Note: the PDK is modified. The flow below ran on IHP SG13G2 with a modified .lib file, in which the cells' delays, pin capacitances and power were randomly rescaled. The results are therefore not those of the original IHP SG13G2. The other PDK files (.lef, .gds, wire RC) are unchanged.

### src/rtl/pipeline_hazard_ctrl_pkg.sv
// Shared constants, state encoding and control-bundle layout for the
// pipeline hazard controller and its load-use comparator.
package pipeline_hazard_ctrl_pkg;

  localparam int REGFILE_BITS = 5;
  localparam int DIV_CNT_BITS = 6;

  typedef enum logic [1:0] {
    RUN       = 2'd0,
    DIV_WAIT  = 2'd1,
    MISS_WAIT = 2'd2
  } state_e;

  typedef struct packed {
    logic pc_stall;
    logic ifid_stall;
    logic ifid_flush;
    logic idexe_stall;
    logic idexe_flush;
    logic exemem_stall;
    logic exemem_flush;
    logic memwb_flush;
  } ctrl_t;

  localparam ctrl_t CTRL_NONE    = ctrl_t'(8'b0000_0000);
  localparam ctrl_t CTRL_LOADUSE = ctrl_t'(8'b1100_1000);
  localparam ctrl_t CTRL_BRANCH  = ctrl_t'(8'b0010_1000);
  localparam ctrl_t CTRL_DIV     = ctrl_t'(8'b1101_0010);
  localparam ctrl_t CTRL_MISS    = ctrl_t'(8'b1101_0101);

endpackage

### src/rtl/hazard_loaduse_cmp.sv
// Load-use detector: flags an ID-stage source that reads the destination
// of a load currently in EXE (x0 never creates a hazard).
module hazard_loaduse_cmp
  import pipeline_hazard_ctrl_pkg::*;
(
  input  logic [REGFILE_BITS-1:0] i_id_rs1,
  input  logic [REGFILE_BITS-1:0] i_id_rs2,
  input  logic                    i_id_use_rs1,
  input  logic                    i_id_use_rs2,
  input  logic [REGFILE_BITS-1:0] i_exe_rd,
  input  logic                    i_exe_is_ltype,
  output logic                    o_hit
);

  logic w_rs1_hit;
  logic w_rs2_hit;

  assign w_rs1_hit = i_id_use_rs1 && (i_id_rs1 == i_exe_rd);
  assign w_rs2_hit = i_id_use_rs2 && (i_id_rs2 == i_exe_rd);
  assign o_hit     = i_exe_is_ltype && (i_exe_rd != '0) && (w_rs1_hit || w_rs2_hit);

endmodule

### src/rtl/pipeline_hazard_ctrl.sv
// Pipeline hazard controller: priority miss > divide > branch > load-use.
// Optional performance counters are built when HAZARD_PERF_CNT_EN is defined.
module pipeline_hazard_ctrl
  import pipeline_hazard_ctrl_pkg::*;
#(
  parameter int DIV_CYCLES = 33
) (
  input  logic                    clk,
  input  logic                    nrst,
  input  logic [REGFILE_BITS-1:0] id_rs1,
  input  logic [REGFILE_BITS-1:0] id_rs2,
  input  logic                    id_use_rs1,
  input  logic                    id_use_rs2,
  input  logic [REGFILE_BITS-1:0] exe_rd,
  input  logic                    exe_is_ltype,
  input  logic                    exe_div_valid,
  input  logic                    exe_branch_taken,
  input  logic                    dcache_miss,
  input  logic                    dcache_ready,
  output logic                    pc_stall,
  output logic                    ifid_stall,
  output logic                    ifid_flush,
  output logic                    idexe_stall,
  output logic                    idexe_flush,
  output logic                    exemem_stall,
  output logic                    exemem_flush,
  output logic                    memwb_flush
`ifdef HAZARD_PERF_CNT_EN
  ,
  output logic [31:0]             stall_cycles,
  output logic [15:0]             flush_events
`endif
);

  // The issue cycle is the first EXE cycle, so the counter covers the rest.
  localparam logic [DIV_CNT_BITS-1:0] DIV_LOAD = DIV_CNT_BITS'(DIV_CYCLES - 2);

  state_e                  r_state;
  state_e                  w_state_nxt;
  logic [DIV_CNT_BITS-1:0] r_div_cnt;
  logic [DIV_CNT_BITS-1:0] w_div_cnt_nxt;
  logic                    r_resume_div;
  logic                    w_resume_div_nxt;
  logic                    w_loaduse;
  ctrl_t                   w_ctrl;

  hazard_loaduse_cmp u_loaduse_cmp (
    .i_id_rs1      (id_rs1),
    .i_id_rs2      (id_rs2),
    .i_id_use_rs1  (id_use_rs1),
    .i_id_use_rs2  (id_use_rs2),
    .i_exe_rd      (exe_rd),
    .i_exe_is_ltype(exe_is_ltype),
    .o_hit         (w_loaduse)
  );

  // NOTE: every signal written here gets a default first, so no path leaves
  // one unassigned and no latch is inferred.
  always_comb begin
    w_ctrl           = CTRL_NONE;
    w_state_nxt      = r_state;
    w_div_cnt_nxt    = r_div_cnt;
    w_resume_div_nxt = r_resume_div;
    case (r_state)
      RUN: begin
        if (dcache_miss) begin
          w_ctrl      = CTRL_MISS;
          w_state_nxt = MISS_WAIT;
          if (exe_div_valid) begin
            w_resume_div_nxt = 1'b1;
            w_div_cnt_nxt    = DIV_LOAD;
          end
        end else if (exe_div_valid) begin
          w_ctrl        = CTRL_DIV;
          w_state_nxt   = DIV_WAIT;
          w_div_cnt_nxt = DIV_LOAD;
        end else if (exe_branch_taken) begin
          w_ctrl = CTRL_BRANCH;
        end else if (w_loaduse) begin
          w_ctrl = CTRL_LOADUSE;
        end
      end
      DIV_WAIT: begin
        // A miss freezes the count so the divide resumes where it stopped.
        if (dcache_miss) begin
          w_ctrl           = CTRL_MISS;
          w_state_nxt      = MISS_WAIT;
          w_resume_div_nxt = 1'b1;
        end else if (r_div_cnt != '0) begin
          w_ctrl        = CTRL_DIV;
          w_div_cnt_nxt = r_div_cnt - DIV_CNT_BITS'(1);
        end else begin
          w_state_nxt = RUN;
        end
      end
      MISS_WAIT: begin
        if (dcache_ready) begin
          w_state_nxt      = r_resume_div ? DIV_WAIT : RUN;
          w_resume_div_nxt = 1'b0;
        end else begin
          w_ctrl = CTRL_MISS;
        end
      end
      default: begin
        w_state_nxt = RUN;
      end
    endcase
    if (!nrst) begin
      w_ctrl = CTRL_NONE;
    end
  end

  // NOTE: sequential state uses non-blocking assignments so every register
  // samples pre-edge values regardless of statement order.
  always_ff @(posedge clk) begin
    if (!nrst) begin
      r_state      <= RUN;
      r_div_cnt    <= '0;
      r_resume_div <= 1'b0;
    end else begin
      r_state      <= w_state_nxt;
      r_div_cnt    <= w_div_cnt_nxt;
      r_resume_div <= w_resume_div_nxt;
    end
  end

  assign pc_stall     = w_ctrl.pc_stall;
  assign ifid_stall   = w_ctrl.ifid_stall;
  assign ifid_flush   = w_ctrl.ifid_flush;
  assign idexe_stall  = w_ctrl.idexe_stall;
  assign idexe_flush  = w_ctrl.idexe_flush;
  assign exemem_stall = w_ctrl.exemem_stall;
  assign exemem_flush = w_ctrl.exemem_flush;
  assign memwb_flush  = w_ctrl.memwb_flush;

`ifdef HAZARD_PERF_CNT_EN
  logic [31:0] r_stall_cycles;
  logic [15:0] r_flush_events;

  // Saturating counters: they stop at all-ones rather than wrapping.
  always_ff @(posedge clk) begin
    if (!nrst) begin
      r_stall_cycles <= '0;
      r_flush_events <= '0;
    end else begin
      if (w_ctrl.pc_stall && (r_stall_cycles != '1)) begin
        r_stall_cycles <= r_stall_cycles + 32'd1;
      end
      if (w_ctrl.ifid_flush && (r_flush_events != '1)) begin
        r_flush_events <= r_flush_events + 16'd1;
      end
    end
  end

  assign stall_cycles = r_stall_cycles;
  assign flush_events = r_flush_events;
`endif

endmodule

### config.mk
export PLATFORM = ihp-sg13g2
export DESIGN_NAME = pipeline_hazard_ctrl
export DESIGN_NICKNAME = d
export VERILOG_FILES = /design/src/rtl/pipeline_hazard_ctrl_pkg.sv /design/src/rtl/hazard_loaduse_cmp.sv /design/src/rtl/pipeline_hazard_ctrl.sv
export SDC_FILE = /design/constraint.sdc
export NUM_CORES = 1
export LEC_CHECK = 0
export ABC_AREA = 1
export BUFFER_PORTS_ARGS = -buffer_cell sg13g2_buf_2
export CAP_MARGIN = 10
export CORE_AREA = 18 18 81 84
export CTS_CLUSTER_DIAMETER = 120
export DETAILED_ROUTE_END_ITERATION = 8
export DIE_AREA = 0 0 99 102
export LIB_FILES = /design/modified/sg13g2_stdcell_typ_1p20V_25C.lib
export SYNTH_ARGS = -nofsm -noshare
export SYNTH_HDL_FRONTEND = slang
export SYNTH_SLANG_ARGS = --single-unit
export TNS_END_PERCENT = 30
### constraint.sdc
create_clock -name clk -period 2.1 [get_ports clk]
set_input_delay 0 -clock clk [delete_from_list [all_inputs] [get_ports clk]]
set_output_delay 0 -clock clk [all_outputs]
set_load 0.01 [all_outputs]
### ihp-sg13g2_excerpts/config.mk
# Excerpt of ihp-sg13g2/config.mk
# A value set with ?= is a default, which the design's own settings replace.
export DONT_USE_CELLS += \
sg13g2_lgcp_1 \
sg13g2_sighold \
sg13g2_slgcp_1 \
sg13g2_dfrbp_2
export CORE_MARGIN ?= 17.5
export PLACE_DENSITY ?= 0.65
export MIN_ROUTING_LAYER    ?= Metal2
export MAX_ROUTING_LAYER    ?= Metal5
### ihp-sg13g2_excerpts/tech.lef
# Excerpt of ihp-sg13g2/lef/sg13g2_tech.lef
LAYER Metal2
  TYPE ROUTING ;
  DIRECTION VERTICAL ;
  PITCH 0.48 ;
  WIDTH 0.20 ;
END Metal2
LAYER Metal3
  TYPE ROUTING ;
  DIRECTION HORIZONTAL ;
  PITCH 0.42 ;
  WIDTH 0.20 ;
END Metal3
LAYER Metal4
  TYPE ROUTING ;
  DIRECTION VERTICAL ;
  PITCH 0.48 ;
  WIDTH 0.20 ;
END Metal4
LAYER Metal5
  TYPE ROUTING ;
  DIRECTION HORIZONTAL ;
  PITCH 0.42 ;
  WIDTH 0.20 ;
END Metal5
# Excerpt of ihp-sg13g2/lef/sg13g2_stdcell.lef
SITE CoreSite
  CLASS CORE ;
  SIZE 0.48 BY 3.78 ;
END CoreSite
### ihp-sg13g2_excerpts/setRC.tcl
# Excerpt of ihp-sg13g2/setRC.tcl
# Resistance in kohm and capacitance in pF, per um of wire. Final timing uses extracted values instead.
set_layer_rc -layer Metal2 -resistance 2.53519E-03 -capacitance 1.69121E-04
set_layer_rc -layer Metal3 -resistance 1.54329E-03 -capacitance 1.82832E-04
set_layer_rc -layer Metal4 -resistance 6.31424E-04 -capacitance 1.66454E-04
set_layer_rc -layer Metal5 -resistance 6.84051E-04 -capacitance 8.57431E-05
set_wire_rc -signal -resistance 2.07259E-03 -capacitance 1.73072E-04
set_wire_rc -clock -resistance 2.48603E-03 -capacitance 1.44812E-04
### ihp-sg13g2_excerpts/modified/cells.lib
/* modified .lib: these are not the original PDK's values */
/* An excerpt, not the whole library; the values are the modified ones that the flow read. It holds,
   for a selection of cell families, the type with the most instances after synthesis of the first
   run. It also covers part of the worst setup path after layout of the first run. Delay tables are
   given for some arcs of that path, cut to the rows and columns near its slews and loads. Of an
   arc's conditions, only those that set its delay on the path are kept. Further tables are
   examples, with their first few index points only. Other cells, attributes and tables are omitted.
   */
/* /design/modified/sg13g2_stdcell_typ_1p20V_25C.lib (modified) */
library (sg13g2_stdcell_typ_1p20V_25C) {
  delay_model : table_lookup;
  capacitive_load_unit (1,pf);
  leakage_power_unit : "1pW";
  time_unit : "1ns";
  voltage_unit : "1V";
  input_threshold_pct_fall : 50;
  input_threshold_pct_rise : 50;
  nom_voltage : 1.2;
  output_threshold_pct_fall : 50;
  output_threshold_pct_rise : 50;
  slew_lower_threshold_pct_fall : 20;
  slew_lower_threshold_pct_rise : 20;
  slew_upper_threshold_pct_fall : 80;
  slew_upper_threshold_pct_rise : 80;
  power_lut_template (POWER_7x7ds1) {
    variable_1 : input_transition_time;
    variable_2 : total_output_net_capacitance;
  }
  lu_table_template (TIMING_DELAY_7x7ds1) {
    variable_1 : input_net_transition;
    variable_2 : total_output_net_capacitance;
  }
  power_lut_template (passive_POWER_7x1ds1) {
    variable_1 : input_transition_time;
  }
  cell (sg13g2_a21oi_1) {
    area : 9.072;
    cell_leakage_power : 185.453;
    pin (Y) {
      direction : "output";
      function : "!((A1*A2)+B1)";
      timing () {
        related_pin : "A1";
        timing_sense : negative_unate;
        timing_type : combinational;
        cell_rise (TIMING_DELAY_7x7ds1) {
          index_1 ("0.0186, 0.0966");
          index_2 ("0.001, 0.0234");
          values ( \
            "0.0623906, 0.237675", \
            "0.0966216, 0.280845" \
          );
        }
      }
    }
    pin (A1) {
      direction : "input";
      capacitance : 0.00340573;
    }
    pin (A2) {
      direction : "input";
      capacitance : 0.00344592;
    }
    pin (B1) {
      direction : "input";
      capacitance : 0.00325247;
    }
  }
  cell (sg13g2_and3_1) {
    area : 12.7008;
    cell_leakage_power : 156.928;
    pin (X) {
      direction : "output";
      function : "(A*B*C)";
      timing () {
        related_pin : "A";
        timing_sense : positive_unate;
        timing_type : combinational;
        cell_rise (TIMING_DELAY_7x7ds1) {
          index_1 ("0.0186, 0.0966, 0.174");
          index_2 ("0.001, 0.0234");
          values ( \
            "0.0970924, 0.178749", \
            "0.131436, 0.213643", \
            "0.156437, 0.240302" \
          );
        }
      }
    }
    pin (A) {
      direction : "input";
      capacitance : 0.00243429;
    }
    pin (B) {
      direction : "input";
      capacitance : 0.00241383;
    }
    pin (C) {
      direction : "input";
      capacitance : 0.00242158;
    }
  }
  cell (sg13g2_buf_1) {
    area : 7.2576;
    cell_leakage_power : 170.991;
    pin (X) {
      direction : "output";
      function : "A";
    }
    pin (A) {
      direction : "input";
      capacitance : 0.0027387;
    }
  }
  cell (sg13g2_buf_2) {
    area : 9.072;
    pin (X) {
      direction : "output";
      function : "A";
      timing () {
        related_pin : "A";
        timing_sense : positive_unate;
        timing_type : combinational;
        cell_rise (TIMING_DELAY_7x7ds1) {
          index_1 ("0.0186, 0.0966, 0.174");
          index_2 ("0.001, 0.0468");
          values ( \
            "0.0499008, 0.11232", \
            "0.0832225, 0.146603", \
            "0.104782, 0.169482" \
          );
        }
      }
    }
    pin (A) {
      direction : "input";
      capacitance : 0.0031693;
    }
  }
  cell (sg13g2_dfrbpq_1) {
    area : 48.9888;
    cell_leakage_power : 954.665;
    pin (Q) {
      direction : "output";
      function : "IQ";
      timing () {
        related_pin : "CLK";
        timing_sense : non_unate;
        timing_type : rising_edge;
        cell_rise (TIMING_DELAY_7x7ds1) {
          index_1 ("0.0186, 0.0966, 0.174");
          index_2 ("0.001, 0.0234, 0.039");
          values ( \
            "0.184448, 0.261436, 0.312549", \
            "0.228782, 0.306448, 0.357698", \
            "0.259071, 0.336595, 0.387832" \
          );
        }
      }
    }
    pin (CLK) {
      direction : "input";
      capacitance : 0.00252041;
      internal_power () {
        rise_power (passive_POWER_7x1ds1) {
          index_1 ("0.0186, 0.0966, 0.174");
          values ( \
            "0.0112677, 0.0108737, 0.0109006" \
          );
        }
      }
    }
    pin (D) {
      direction : "input";
      capacitance : 0.00129185;
    }
    pin (RESET_B) {
      direction : "input";
      capacitance : 0.00462886;
    }
    ff (IQ,IQN) {
      clear : "RESET_B'";
      clocked_on : "CLK";
      next_state : "D";
    }
  }
  cell (sg13g2_inv_1) {
    area : 5.4432;
    cell_leakage_power : 98.915;
    pin (Y) {
      direction : "output";
      function : "!(A)";
      timing () {
        related_pin : "A";
        timing_sense : negative_unate;
        timing_type : combinational;
        cell_fall (TIMING_DELAY_7x7ds1) {
          index_1 ("0.0186, 0.0966, 0.174, 0.3294");
          index_2 ("0.001, 0.0234");
          values ( \
            "0.0188896, 0.0685408", \
            "0.0377, 0.111957", \
            "0.0478865, 0.1443", \
            "0.0607697, 0.192698" \
          );
        }
      }
    }
    pin (A) {
      direction : "input";
      capacitance : 0.00260938;
    }
  }
  cell (sg13g2_nand2_1) {
    area : 7.2576;
    cell_leakage_power : 119.431;
    pin (Y) {
      direction : "output";
      function : "!(A*B)";
      internal_power () {
        related_pin : "B";
        rise_power (POWER_7x7ds1) {
          index_1 ("0.0186, 0.0966, 0.174");
          index_2 ("0.001, 0.0234, 0.039");
          values ( \
            "0.00197569, 0.00212513, 0.00210013", \
            "0.00182118, 0.00198725, 0.00199251", \
            "0.00193902, 0.00192479, 0.00196238" \
          );
        }
      }
    }
    pin (A) {
      direction : "input";
      capacitance : 0.00285707;
    }
    pin (B) {
      direction : "input";
      capacitance : 0.00294834;
    }
  }
  cell (sg13g2_nand2b_1) {
    area : 9.072;
    pin (Y) {
      direction : "output";
      function : "!(!A_N*B)";
      timing () {
        related_pin : "A_N";
        timing_sense : positive_unate;
        timing_type : combinational;
        cell_rise (TIMING_DELAY_7x7ds1) {
          index_1 ("0.0186, 0.0966");
          index_2 ("0.001, 0.0234");
          values ( \
            "0.0526108, 0.118739", \
            "0.0862955, 0.153" \
          );
        }
      }
    }
    pin (A_N) {
      direction : "input";
      capacitance : 0.00221976;
    }
    pin (B) {
      direction : "input";
      capacitance : 0.00299512;
    }
  }
  cell (sg13g2_nor2_1) {
    area : 7.2576;
    cell_leakage_power : 140.141;
    pin (Y) {
      direction : "output";
      function : "!(A+B)";
      internal_power () {
        related_pin : "B";
        rise_power (POWER_7x7ds1) {
          index_1 ("0.0186, 0.0966");
          index_2 ("0.001, 0.0234, 0.039");
          values ( \
            "0.00291996, 0.00346611, 0.00346939", \
            "0.00281092, 0.003135, 0.00318143" \
          );
        }
      }
    }
    pin (A) {
      direction : "input";
      capacitance : 0.00310149;
    }
    pin (B) {
      direction : "input";
      capacitance : 0.00297744;
    }
  }
  cell (sg13g2_nor3_1) {
    area : 9.072;
    pin (Y) {
      direction : "output";
      function : "!(A+B+C)";
      timing () {
        related_pin : "B";
        timing_sense : negative_unate;
        timing_type : combinational;
        cell_fall (TIMING_DELAY_7x7ds1) {
          index_1 ("0.0966, 0.174");
          index_2 ("0.001, 0.0234, 0.039");
          values ( \
            "0.0477561, 0.106137, 0.136931", \
            "0.061392, 0.136486, 0.172554" \
          );
        }
      }
    }
    pin (A) {
      direction : "input";
      capacitance : 0.0030712;
    }
    pin (B) {
      direction : "input";
      capacitance : 0.00308271;
    }
    pin (C) {
      direction : "input";
      capacitance : 0.00295674;
    }
  }
  cell (sg13g2_o21ai_1) {
    area : 9.072;
    cell_leakage_power : 143.103;
    pin (Y) {
      direction : "output";
      function : "!((A1+A2)*B1)";
      timing () {
        related_pin : "B1";
        timing_sense : negative_unate;
        timing_type : combinational;
        when : "(!A1 * A2)";
        cell_rise (TIMING_DELAY_7x7ds1) {
          index_1 ("0.0186, 0.0966");
          index_2 ("0.001, 0.0234");
          values ( \
            "0.0340747, 0.135022", \
            "0.0649896, 0.191433" \
          );
        }
      }
    }
    pin (A1) {
      direction : "input";
      capacitance : 0.00350641;
    }
    pin (A2) {
      direction : "input";
      capacitance : 0.00347422;
    }
    pin (B1) {
      direction : "input";
      capacitance : 0.00333802;
    }
  }
  cell (sg13g2_tiehi) {
    area : 7.2576;
    cell_leakage_power : 84.1958;
    pin (L_HI) {
      direction : "output";
      function : "1";
    }
  }
}
Results with the modified .lib:
# The excerpt's cells in the synthesized netlist of the first run
# synth_cells_by_type
cell_type,count,area_um2
nor2_1,40,290.3
nor3_1,19,172.4
inv_1,17,92.5
nand2_1,14,101.6
dfrbpq_1,9,440.9
a21oi_1,7,63.5
nand2b_1,7,63.5
buf_1,2,14.5
and3_1,1,12.7
buf_2,1,9.1
o21ai_1,1,9.1
tiehi,1,7.3
other types (10),26,252.2
total,145,1529.5

# Cell delays on the worst setup path of the routed design of the first run
# Loads are pin plus wire capacitance. Wire resistance can move a delay away from a plain table lookup.
# layout_path_start
path_type,reg-to-output
launch_clock_arrival_ns,0.1460
# layout_path_arcs
cell_type,pins,edges,input_wire_delay_ns,in_slew_ns,load_pF,arc_delay_ns
dfrbpq_1,CLK to Q,rise to rise,0.0000,0.0560,0.0218,0.2774
inv_1,A to Y,rise to fall,0.0002,0.1129,0.0125,0.0804
nor3_1,C to Y,fall to rise,0.0002,0.0593,0.0138,0.1586
inv_1,A to Y,rise to fall,0.0001,0.1765,0.0159,0.1124
o21ai_1,B1 to Y,fall to rise,0.0001,0.0854,0.0040,0.0773
nor3_1,B to Y,rise to fall,0.0000,0.1044,0.0048,0.0594
nor2_1,B to Y,fall to rise,0.0001,0.0368,0.0071,0.0665
nand2b_1,A_N to Y,rise to rise,0.0000,0.0690,0.0083,0.0960
buf_2,A to X,rise to rise,0.0001,0.0505,0.0138,0.0810
# layout_path_end
t_arrival_ns,1.1561
required_ns,2.1000
setup_slack_ns,0.9439

Results with the modified .lib:
==> results by group, run 1 <==
Logic synthesis
  • Yosys top cell area share: 28.8%
  • Synth warnings: 1
  • FF+latch count, synth: 9
  • Area contributors post-synth: dfrbpq_1 29%, nor2_1 19%, nor3_1 11%
  • Top FF cell, synth: dfrbpq_1
  • Post-synth top cells: 40 x nor2_1, 19 x nor3_1, 17 x inv_1
  • XOR/XNOR share of the synthesized area: 0%
  • Cell area after synthesis: 1530 um^2
  • Seq/Total Area, Yosys: approximately 29%
  • Most frequent cell after synthesis: nor2_1
  • Fraction of the mapped netlist area in simple logic gates: 55.0%
  • Cells after Synth: 145
  • Yosys top cell by area: dfrbpq_1
  • Compound-Gate Fraction of Synth Area: 5.45%
  • Unique masters post-synth: 22
  • Avg Inst Size Synth: 10.5 um^2
  • Mux contribution to synthesized area: 0%
  • Main combinational cell family by area after synthesis: simple AND/OR/NAND/NOR gates

CTS
  • Count of cells resized by post-cts repair: 0
  • Postcts setup bufs: 0
  • CTS buffer count: 3
  • Worst-path clk slew: 60 ps
  • Root buffer cell: buf_2
  • CTS sink cnt: 9
  • CTS tree: built
  • CTS H-tree depth: 1
  • Clk buf depth: 2
  • CTS Hold Bufs: 0
  • Skew-Pair Late Insertion Delay: 150 ps

Placed design
  • Setup WS pre-CTS: 991 ps
  • Hpwl dp: 2690 um
  • Placed cell count: 182
  • Port Buf Inserts: 31
  • GP Congestion: roughly 0.47

Die
  • Die X: a little under 100 um
  • N_taps: 0
  • Total die area: 10,100 um^2
  • Die Span Y: 102 um
  • Initial Util: approximately two fifths
  • Area of the core: 4010 um^2
  • # rows: 17
  • Ports: 32

STA
  • Fin crit period: 1160 ps
  • Peak Freq: around 860 MHz
  • Number of max-fanout violations in the final report: 0
  • Final WS setup: 944 ps
  • Slew HR: 84.3%
  • Final Hold Fails: 0
  • Setup TNS: 0 ps
  • Setup violations, final: 0
  • Final period util: 55.1%
  • Fin Clk Skew: about 9 ps
  • Unrepaired setup endpoints after global routing: no
  • Max-slew violation total from the final report: 0
  • Worst Max-Slew Pin Slew: 393 ps

Detailed routing
  • Number of DRC markers in iteration 0: 36
  • Vias per inst: 5.03
  • Routed wire length on Metal4: 58 um
  • Remaining DRCs: 0
  • Post-detailed-route count of antenna-violating nets: 0
  • WL/cell: about 17 um
  • Final wirelength: 3130 um
  • Top Layer Used: Metal4
  • Drt pass-1 iters: 4
  • Metal3 WL post-DR: around 1200 um
  • Metal2 wire length: 1890 um
  • Vias: 936

Flow run
  • Max-cap violations: 0

Critical path
  • Worst Setup Start Kind: flip-flop
  • Critical path's slowest cell: dfrbpq_1
  • CP required: 2100 ps
  • CP Cell Sequence: inv_1 -> nor3_1 -> inv_1 -> o21ai_1 -> nor3_1 -> nor2_1 -> nand2b_1 -> buf_2
  • CP max FO: 4
  • Critical Path AT: approximately 1200 ps
  • Worst Setup End Kind: output pin
  • Largest stage delay, worst path: 280 ps
  • Crit Path Class: reg2out
  • Crit path buf inv count: 3
  • CP top delay family: simple AND/OR/NAND/NOR gates

Power and ir drop
  • LEAKAGE: between 200 and 250 nW
  • P per Cell Area: between 200 and 300 nW/um^2
  • Peak supply drop: 0.00241 V

Global routing
  • Total grt overflow: 0
  • First-pass GRT wire length: 5080 um
  • GRT Overall Usage: 4.48%
  • Largest net degree at the start of global routing: 8
  • Antenna violations before repair: 0
  • Vias in the first global route: 880

Cells and area
  • Post-route insts no fill: 186
  • Synthesis-to-finish area growth: 23.3%
  • Ant diodes: 0
  • NumNets Final: 211
  • Share of cells above drive strength 1: roughly a quarter

Run status
  • Outcome: finished, final reports clean

Hold path
  • Hold Crit Class: in2reg
-- flip-flops by register name (all words and copies together) (netlist names) --
register      flops
r_state           2
r_div_cnt         6
r_resume_div      1
-- worst reg2reg max path, delay by kind of cell (launching register included) --
kind / cells / stage delay (ps)
AND/OR/NAND/NOR: 5 / 380
AO/OA/AOI/OAI: 1 / 320
flip-flops: 1 / 280
-- cell usage in the layout (no fill, tap or decap) --
master / Yosys / layout
a21oi_1: 7 / 7
a22oi_1: 1 / 1
and3_1: 1 / 1
buf_1: 2 / 1
buf_2: 1 / 34
dfrbpq_1: 9 / 9
inv_1: 17 / 18
inv_2: 4 / 4
inv_4: 1 / 1
nand2_1: 14 / 14
nand2_2: 1 / 1
nand2b_1: 7 / 7
nand3_1: 7 / 7
nor2_1: 40 / 40
nor2_2: 3 / 3
nor2b_1: 6 / 6
nor2b_2: 1 / 1
nor3_1: 19 / 19
nor3_2: 1 / 1
nor4_1: 1 / 1
o21ai_1: 1 / 1
tiehi: 1 / 9
-- final timing paths --
kind	depth (start not counted)	slack, ps	from	to
setup reg to reg	6	960	r_state[0]$_SDFFE_PN0P_	r_div_cnt[0]$_SDFFE_PN0P_
hold / removal	2	20	nrst	r_div_cnt[5]$_SDFFE_PN0P_
hold reg to reg	2	350	r_resume_div$_SDFFE_PN0P_	r_resume_div$_SDFFE_PN0P_
setup / recovery	8	940	r_state[1]$_SDFFE_PN0P_	ifid_stall
-- per-stage QoR --
step	utilization, %	hold slack, ps	total power [mW]	area [um^2]
after global placement	46.2	167	0.451	1850
after CTS	47.0	17.7	0.527	1890
after floorplan	-	33.3	0.403	1590
after global routing	47.0	12.7	0.560	1890
final	47.0	18.5	0.524	1890
after detailed placement	46.2	168	0.453	1850
-- where the power goes --
group          switching (mW)  total (mW)  internal, mW
Sequential            0.00869       0.272         0.263
Combinational          0.0916       0.177        0.0857
Clock                  0.0395      0.0745        0.0349
Total                   0.140       0.524         0.384
-- routing by layer --
metal,vias to the layer above,track usage (%)
Metal4,0,0
Metal5,-,0
Metal1,531,-
Metal3,20,5.87
Metal2,385,12.8
-- layout make-up --
cell class | count | area, um^2
tie cells | 9 | 65.3
fillers | 279 | 2120
repair buffers | 32 | 288
inverters | 22 | 132
clock buffers | 3 | 27.2
multi-input cells | 110 | 925
flip-flops and latches | 9 | 441
clock inverters | 1 | 5.44
-- kinds of logic (layout without fill, tap and decap cells) --
group           count (synthesis)  after routing
compound gates                  9              9
buf+inv                        25             58
other cells                     1              9
flops                           9              9
simple gates                  101            101
No activity file was read; power rests on OpenSTA's default activity.
==> inputs of run 2 (changes only) <==
Settings changed: ABC_AREA 1 to 0.
Clock period 2.1 ns to 1 ns, I/O delays scaled along.
Results with the modified .lib:
==> run 2 against run 1 <==
Effect of this change: critical path type unchanged; largest power group unchanged; flip-flop and latch count unchanged; worst setup slack got worse by 1100 ps; highest routed layer unchanged; the flow now finishes with violations (negative setup slack); final area decreased by 1.4%; count of clock-buffer cells in the layout unchanged; critical endpoint unchanged.
==> results by group, run 2 <==
Hold path
  • Hold EP: r_div_cnt[2]$_SDFFE_PN0P_
  • Hold Crit Class: in2reg
  • Hold path cells: 2
  • Hold path startpoint: nrst

Critical path
  • Critical path's slowest cell: dfrbpq_2
  • Crit Path Class: reg2out
  • Reg-to-reg endpoint: r_div_cnt[1]$_SDFFE_PN0P_
  • Critical Path AT: between 1000 and 1500 ps
  • Origin of the critical flop-to-flop path: r_div_cnt[2]$_SDFFE_PN0P_
  • CP required: 1000 ps
  • CP max FO: 2
  • Cell count of the worst reg-to-reg path: 8
  • CP top delay family: simple AND/OR/NAND/NOR gates
  • Worst Setup End Kind: output pin
  • Worst Setup Start Kind: flip-flop
  • R2R setup slack: -140 ps
  • Crit path buf inv count: 1
  • CP Cell Sequence: or3_1 -> nor4_2 -> a21o_1 -> o21ai_1 -> nand2b_1 -> buf_2
  • Largest stage delay, worst path: 230 ps

Global routing
  • First-pass GRT wire length: slightly below 5000 um
  • Vias in the first global route: 820
  • Largest net degree at the start of global routing: 9
  • Antenna violations before repair: 0
  • Total grt overflow: 0
  • GRT Overall Usage: 4.54%

Cells and area
  • Final core occ: 46.3%
  • Filler cell count in the final layout: 270
  • Most common cell after layout, fill and taps aside: buf_2
  • NumNets Final: 178
  • Largest Register: r_div_cnt
  • Synthesis-to-finish area growth: 43.6%
  • Post-route insts no fill: ~150
  • Max reg flops: 6
  • Ant diodes: 0
  • Commonest non-fill, non-tap cells in the layout: 37 x buf_2, 13 x o21ai_1, 13 x buf_1, 10 x nand2b_1, 9 x tiehi
  • Largest regs: r_div_cnt (6), r_state (2), r_resume_div (1)
  • Share of cells above drive strength 1: between 30 and 40%
  • FF/Latch Area: 446 um^2
  • Multi-input logic area: 811 um^2

Logic synthesis
  • Post-synth top cells: 13 x o21ai_1, 10 x nand2b_1, 9 x dfrbpq_1
  • Unique masters post-synth: 25
  • Most frequent cell after synthesis: o21ai_1
  • Cell area after synthesis: between 1000 and 1500 um^2
  • Cells after Synth: 94
  • Area contributors post-synth: dfrbpq_1 34%, o21ai_1 9.1%, xor2_1 9.0%
  • Yosys top cell by area: dfrbpq_1
  • FF+latch count, synth: 9
  • Synth warnings: 1
  • Yosys top cell area share: 34.1%
  • Seq/Total Area, Yosys: 34.1%
  • Top FF cell, synth: dfrbpq_1
  • Avg Inst Size Synth: 13.8 um^2

Power and ir drop
  • Total power: 1.04 mW
  • P per Cell Area: 558 nW/um^2
  • LEAKAGE: slightly above 200 nW
  • Peak supply drop: 0.00255 V

Die
  • # rows: 17
  • Ports: 32
  • Initial Util: between 30% and 40%
  • Die Span Y: 102 um
  • Area of the core: 4010 um^2
  • N_taps: 0
  • Die X: approximately 99 um
  • Total die area: approximately 10,000 um^2

STA
  • Fin crit period: approximately 1200 ps
  • Final Hold Fails: 0
  • Unrepaired setup endpoints after global routing: yes
  • Setup violations, final: 9
  • Max-slew violation total from the final report: 0
  • Worst Max-Slew Pin Slew: ~160 ps
  • Fin Clk Skew: 2.27 ps
  • Final period util: 119%
  • Final WS setup: -190 ps
  • Number of max-fanout violations in the final report: 0
  • Slew HR: 93.5%
  • Peak Freq: ~840 MHz

CTS
  • Clk buf depth: 2
  • Skew-Pair Late Insertion Delay: about 140 ps
  • Worst-path clk slew: around 50 ps
  • CTS H-tree depth: 1
  • CTS buffer count: 3
  • CTS Hold Bufs: 0
  • CTS sink cnt: 9
  • Root buffer cell: buf_2
  • CTS tree: built

Placed design
  • Hpwl dp: 2540 um
  • Placed cell count: around 140
  • GP Congestion: 0.568
  • Port Buf Inserts: 31
  • Setup WS pre-CTS: -68.9 ps

Run status
  • Violated checks: negative setup slack
  • Outcome: finished, violations left

Flow run
  • Max-cap violations: 0

Detailed routing
  • Remaining DRCs: 0
  • Vias per inst: 5.12
  • WL/cell: 20.8 um
  • Post-detailed-route count of antenna-violating nets: 0
  • Final wirelength: between 3000 and 4000 um
  • Vias: a little under 800
  • Drt pass-1 iters: 4
  • Number of DRC markers in iteration 0: 68
## run 2: logic make-up after synthesis
kind of cell / count (synthesis) / share of synthesized area (%)
simple gates: 42 / 32.0
compound gates: 24 / 18.4
xor+xnor: 10 / 11.2
flops: 9 / 34.1
buf+inv: 8 / 3.79
other cells: 1 / 0.561
## run 2: what timing repair did
item,in CTS,in global routing
setup buffers,2,5
cloned,0,0
endpoints found under the setup margin,11,16
resized for setup,4,9
pin swaps,8,10
## run 2: how the worst max path moves through the flow
stage	start	endpoint	cells past startpoint
final	r_div_cnt[2]$_SDFFE_PN0P_	ifid_stall	6
after global routing	r_div_cnt[2]$_SDFFE_PN0P_	ifid_stall	6
after CTS	r_div_cnt[1]$_SDFFE_PN0P_	ifid_stall	6
after detailed placement	r_div_cnt[1]$_SDFFE_PN0P_	ifid_stall	6
after global placement	r_div_cnt[0]$_SDFFE_PN0P_	r_div_cnt[3]$_SDFFE_PN0P_	6
after floorplan	r_div_cnt[0]$_SDFFE_PN0P_	pc_stall	6
## run 2: final cells by class
type / count / share of cell area, %
inverters: 5 / 1.56
multi-input cells: 76 / 43.7
clock inverters: 1 / 0.293
clock buffers: 3 / 1.46
repair buffers: 50 / 25.5
tie cells: 9 / 3.52
flip-flops and latches: 9 / 24.0
## run 2: metal layers
layer | vias up | wire length [um] | GRT usage, %
Metal4 | 0 | 147 | 0.235
Metal2 | 326 | 1740 | 11.6
Metal3 | 21 | 1290 | 6.84
Metal5 | - | 0 | 0
Metal1 | 437 | - | -
## run 2: power by group
group          switching, mW  total [mW]  internal, mW
combinational          0.137       0.332         0.195
sequential            0.0158       0.549         0.534
clock                 0.0819       0.155        0.0732
total                  0.235        1.04         0.802
## run 2: worst reg2reg max path, stage delays in order, from the launching register on
cell	delay, ps
dfrbpq_2	230
or3_1	190
nor4_2	110
buf_1	90
buf_2	80
buf_8	70
o21ai_1	80
a22oi_1	130
nor2b_1	40
## run 2: metrics by stage
stage / setup TNS [ps] / hold slack [ps] / instance area (um^2)
after floorplan: -286 / 33.8 / 1350
after global placement: -184 / 188 / 1730
after detailed placement: -360 / 186 / 1730
after CTS: -1170 / 29.8 / 1780
after global routing: -2330 / 22.9 / 1860
final: -1150 / 36.0 / 1860
==> inputs of run 3 (changes only) <==
Settings changed: MAX_ROUTING_LAYER from default to Metal4.
Results with the modified .lib:
==> run 3 against run 2 <==
Effect of this change: the flow still finishes with violations (negative setup slack); hold slack got worse by 4.3 ps; sequential share of layout area did not move; core utilization did not move; die area did not move; total power fell by 0.13%; largest cell class unchanged; clock skew rose by 1.8 ps.
==> results by group, run 3 (same netlist as run 2, synthesis figures left out) <==
STA
  • Max-slew violation total from the final report: 0
  • Fin crit period: between 1000 and 1500 ps
  • Final period util: 119%
  • Fin Clk Skew: 4.12 ps
  • Number of max-fanout violations in the final report: 0
  • Final hold slack: 31.7 ps
  • Final Hold Fails: 0
  • Peak Freq: 838 MHz
  • Slew HR: 93.5%
  • Final WS setup: -194 ps
  • Worst Max-Slew Pin Slew: 162 ps
  • Setup violations, final: 9
  • Unrepaired setup endpoints after global routing: yes

Critical path
  • Largest stage delay, worst path: approximately 230 ps
  • Origin of the critical flop-to-flop path: r_div_cnt[2]$_SDFFE_PN0P_
  • Worst Setup Start Kind: flip-flop
  • CP max FO: 2
  • Critical Path AT: around 1200 ps
  • Crit path from: r_div_cnt[2]$_SDFFE_PN0P_
  • Worst Setup End Kind: output pin
  • Critical path's slowest cell: dfrbpq_2
  • Crit path buf inv count: 1
  • CP Cell Sequence: or3_1 -> nor4_2 -> a21o_1 -> o21ai_1 -> nand2b_1 -> buf_2
  • CP required: 1000 ps
  • CP top delay family: simple AND/OR/NAND/NOR gates
  • Crit Path Class: reg2out

CTS
  • CTS sink cnt: 9
  • Worst-path clk slew: 50 ps
  • Clk buf depth: 2
  • CTS Hold Bufs: 0
  • Root buffer cell: buf_2
  • Skew-Pair Late Insertion Delay: 150 ps
  • CTS tree: built
  • CTS H-tree depth: 1
  • CTS buffer count: 3

Run status
  • Outcome: finished, violations left
  • Violated checks: negative setup slack

Cells and area
  • Multi-input logic area: 811 um^2
  • Filler cell count in the final layout: 270
  • Largest regs: r_div_cnt (6), r_state (2), r_resume_div (1)
  • Most common cell after layout, fill and taps aside: buf_2
  • Final Instance Area: around 1900 um^2
  • Synthesis-to-finish area growth: 43.6%
  • NumNets Final: between 150 and 200
  • Largest Register: r_div_cnt
  • Max reg flops: 6
  • Ant diodes: 0
  • Commonest non-fill, non-tap cells in the layout: 37 x buf_2, 13 x o21ai_1, 13 x buf_1, 10 x nand2b_1, 9 x tiehi
  • FF/Latch Area: 446 um^2
  • Share of cells above drive strength 1: 32.7%

Die
  • Initial Util: 32.3%
  • Ports: 32
  • Die X: 99 um
  • N_taps: 0
  • # rows: 17
  • Total die area: approximately 10,000 um^2
  • Area of the core: 4010 um^2
  • Die Span Y: 102 um

Global routing
  • Total grt overflow: 0
  • Largest net degree at the start of global routing: 9
  • Vias in the first global route: 821
  • GRT Overall Usage: 6.28%
  • Antenna violations before repair: 0
  • First-pass GRT wire length: 4950 um

Power and ir drop
  • Net Sw Frac: a little under a quarter
  • Flop pwr share: between 50% and 60%
  • Switch Pwr: 0.233 mW
  • Clock power frac: 14.9%
  • P_int: 0.802 mW
  • P per Cell Area: 557 nW/um^2
  • Peak supply drop: between 0.002 and 0.003 V
  • Total power: 1.04 mW
  • LEAKAGE: 206 nW
  • Comb power frac: between 30% and 40%

Placed design
  • Port Buf Inserts: 31
  • Setup WS pre-CTS: -68.9 ps
  • Placed Area: 1730 um^2
  • Hpwl dp: 2540 um
  • GP Congestion: 0.719

Detailed routing
  • Remaining DRCs: 0
  • Metal3 WL post-DR: 1290 um
  • Vias per inst: between 5 and 6
  • Drt pass-1 iters: 4
  • Routed wire length on Metal4: 193 um
  • Final wirelength: 3170 um
  • Post-detailed-route count of antenna-violating nets: 0
  • Number of DRC markers in iteration 0: 67
  • Vias: 798
  • Metal2 wire length: 1680 um
  • WL/cell: about 21 um

Hold path
  • Hold Crit Class: in2reg
  • Hold path startpoint: nrst

Flow run
  • Max-cap violations: 0
run 3: final timing paths:
kind | endpoint | slack (ps) | depth (start not counted)
worst max register to register | r_div_cnt[1]$_SDFFE_PN0P_ | -140 | 8
worst min register to register | r_div_cnt[5]$_SDFFE_PN0P_ | 370 | 1
worst max-delay path | ifid_stall | -190 | 6
worst min-delay path | r_div_cnt[3]$_SDFFE_PN0P_ | 30 | 2
run 3: area by class of cell:
cell class | count | area share [%]
flip-flops and latches | 9 | 24.0
tie cells | 9 | 3.52
repair buffers | 50 | 25.5
clock inverters | 1 | 0.293
multi-input cells | 76 | 43.7
clock buffers | 3 | 1.46
inverters | 5 | 1.56
run 3: repair_timing:
item,4_1_cts,5_1_grt
setup endpoints to repair,11,16
gates resized for setup,4,9
pin swaps,8,10
setup buffers,2,5
run 3: power groups by stage:
| stage | combinational, mW | sequential [mW] | clock (mW) |
|---|---|---|---|
| detailed placement | 0.283 | 0.553 | 0 |
| global placement | 0.278 | 0.551 | 0 |
| CTS | 0.296 | 0.546 | 0.162 |
| global route | 0.363 | 0.551 | 0.180 |
| floorplan | 0.165 | 0.550 | 0 |
| finish | 0.332 | 0.549 | 0.155 |
run 3: per-layer routing:
metal / share of wire (%) / GRT usage, %
Metal2: 53 / 11.6
Metal3: 41 / 6.84
Metal4: 6.1 / 0.235
Metal5: 0 / -
run 3: metrics by stage:
| stage | instances | setup TNS, ps | util [%] |
|---|---|---|---|
| CTS | 149 | -1170 | 44.5 |
| detailed placement | 143 | -360 | 43.0 |
| floorplan | 102 | -286 | - |
| finish | 153 | -1170 | 46.3 |
| global route | 153 | -2330 | 46.3 |
| global placement | 143 | -184 | 43.0 |
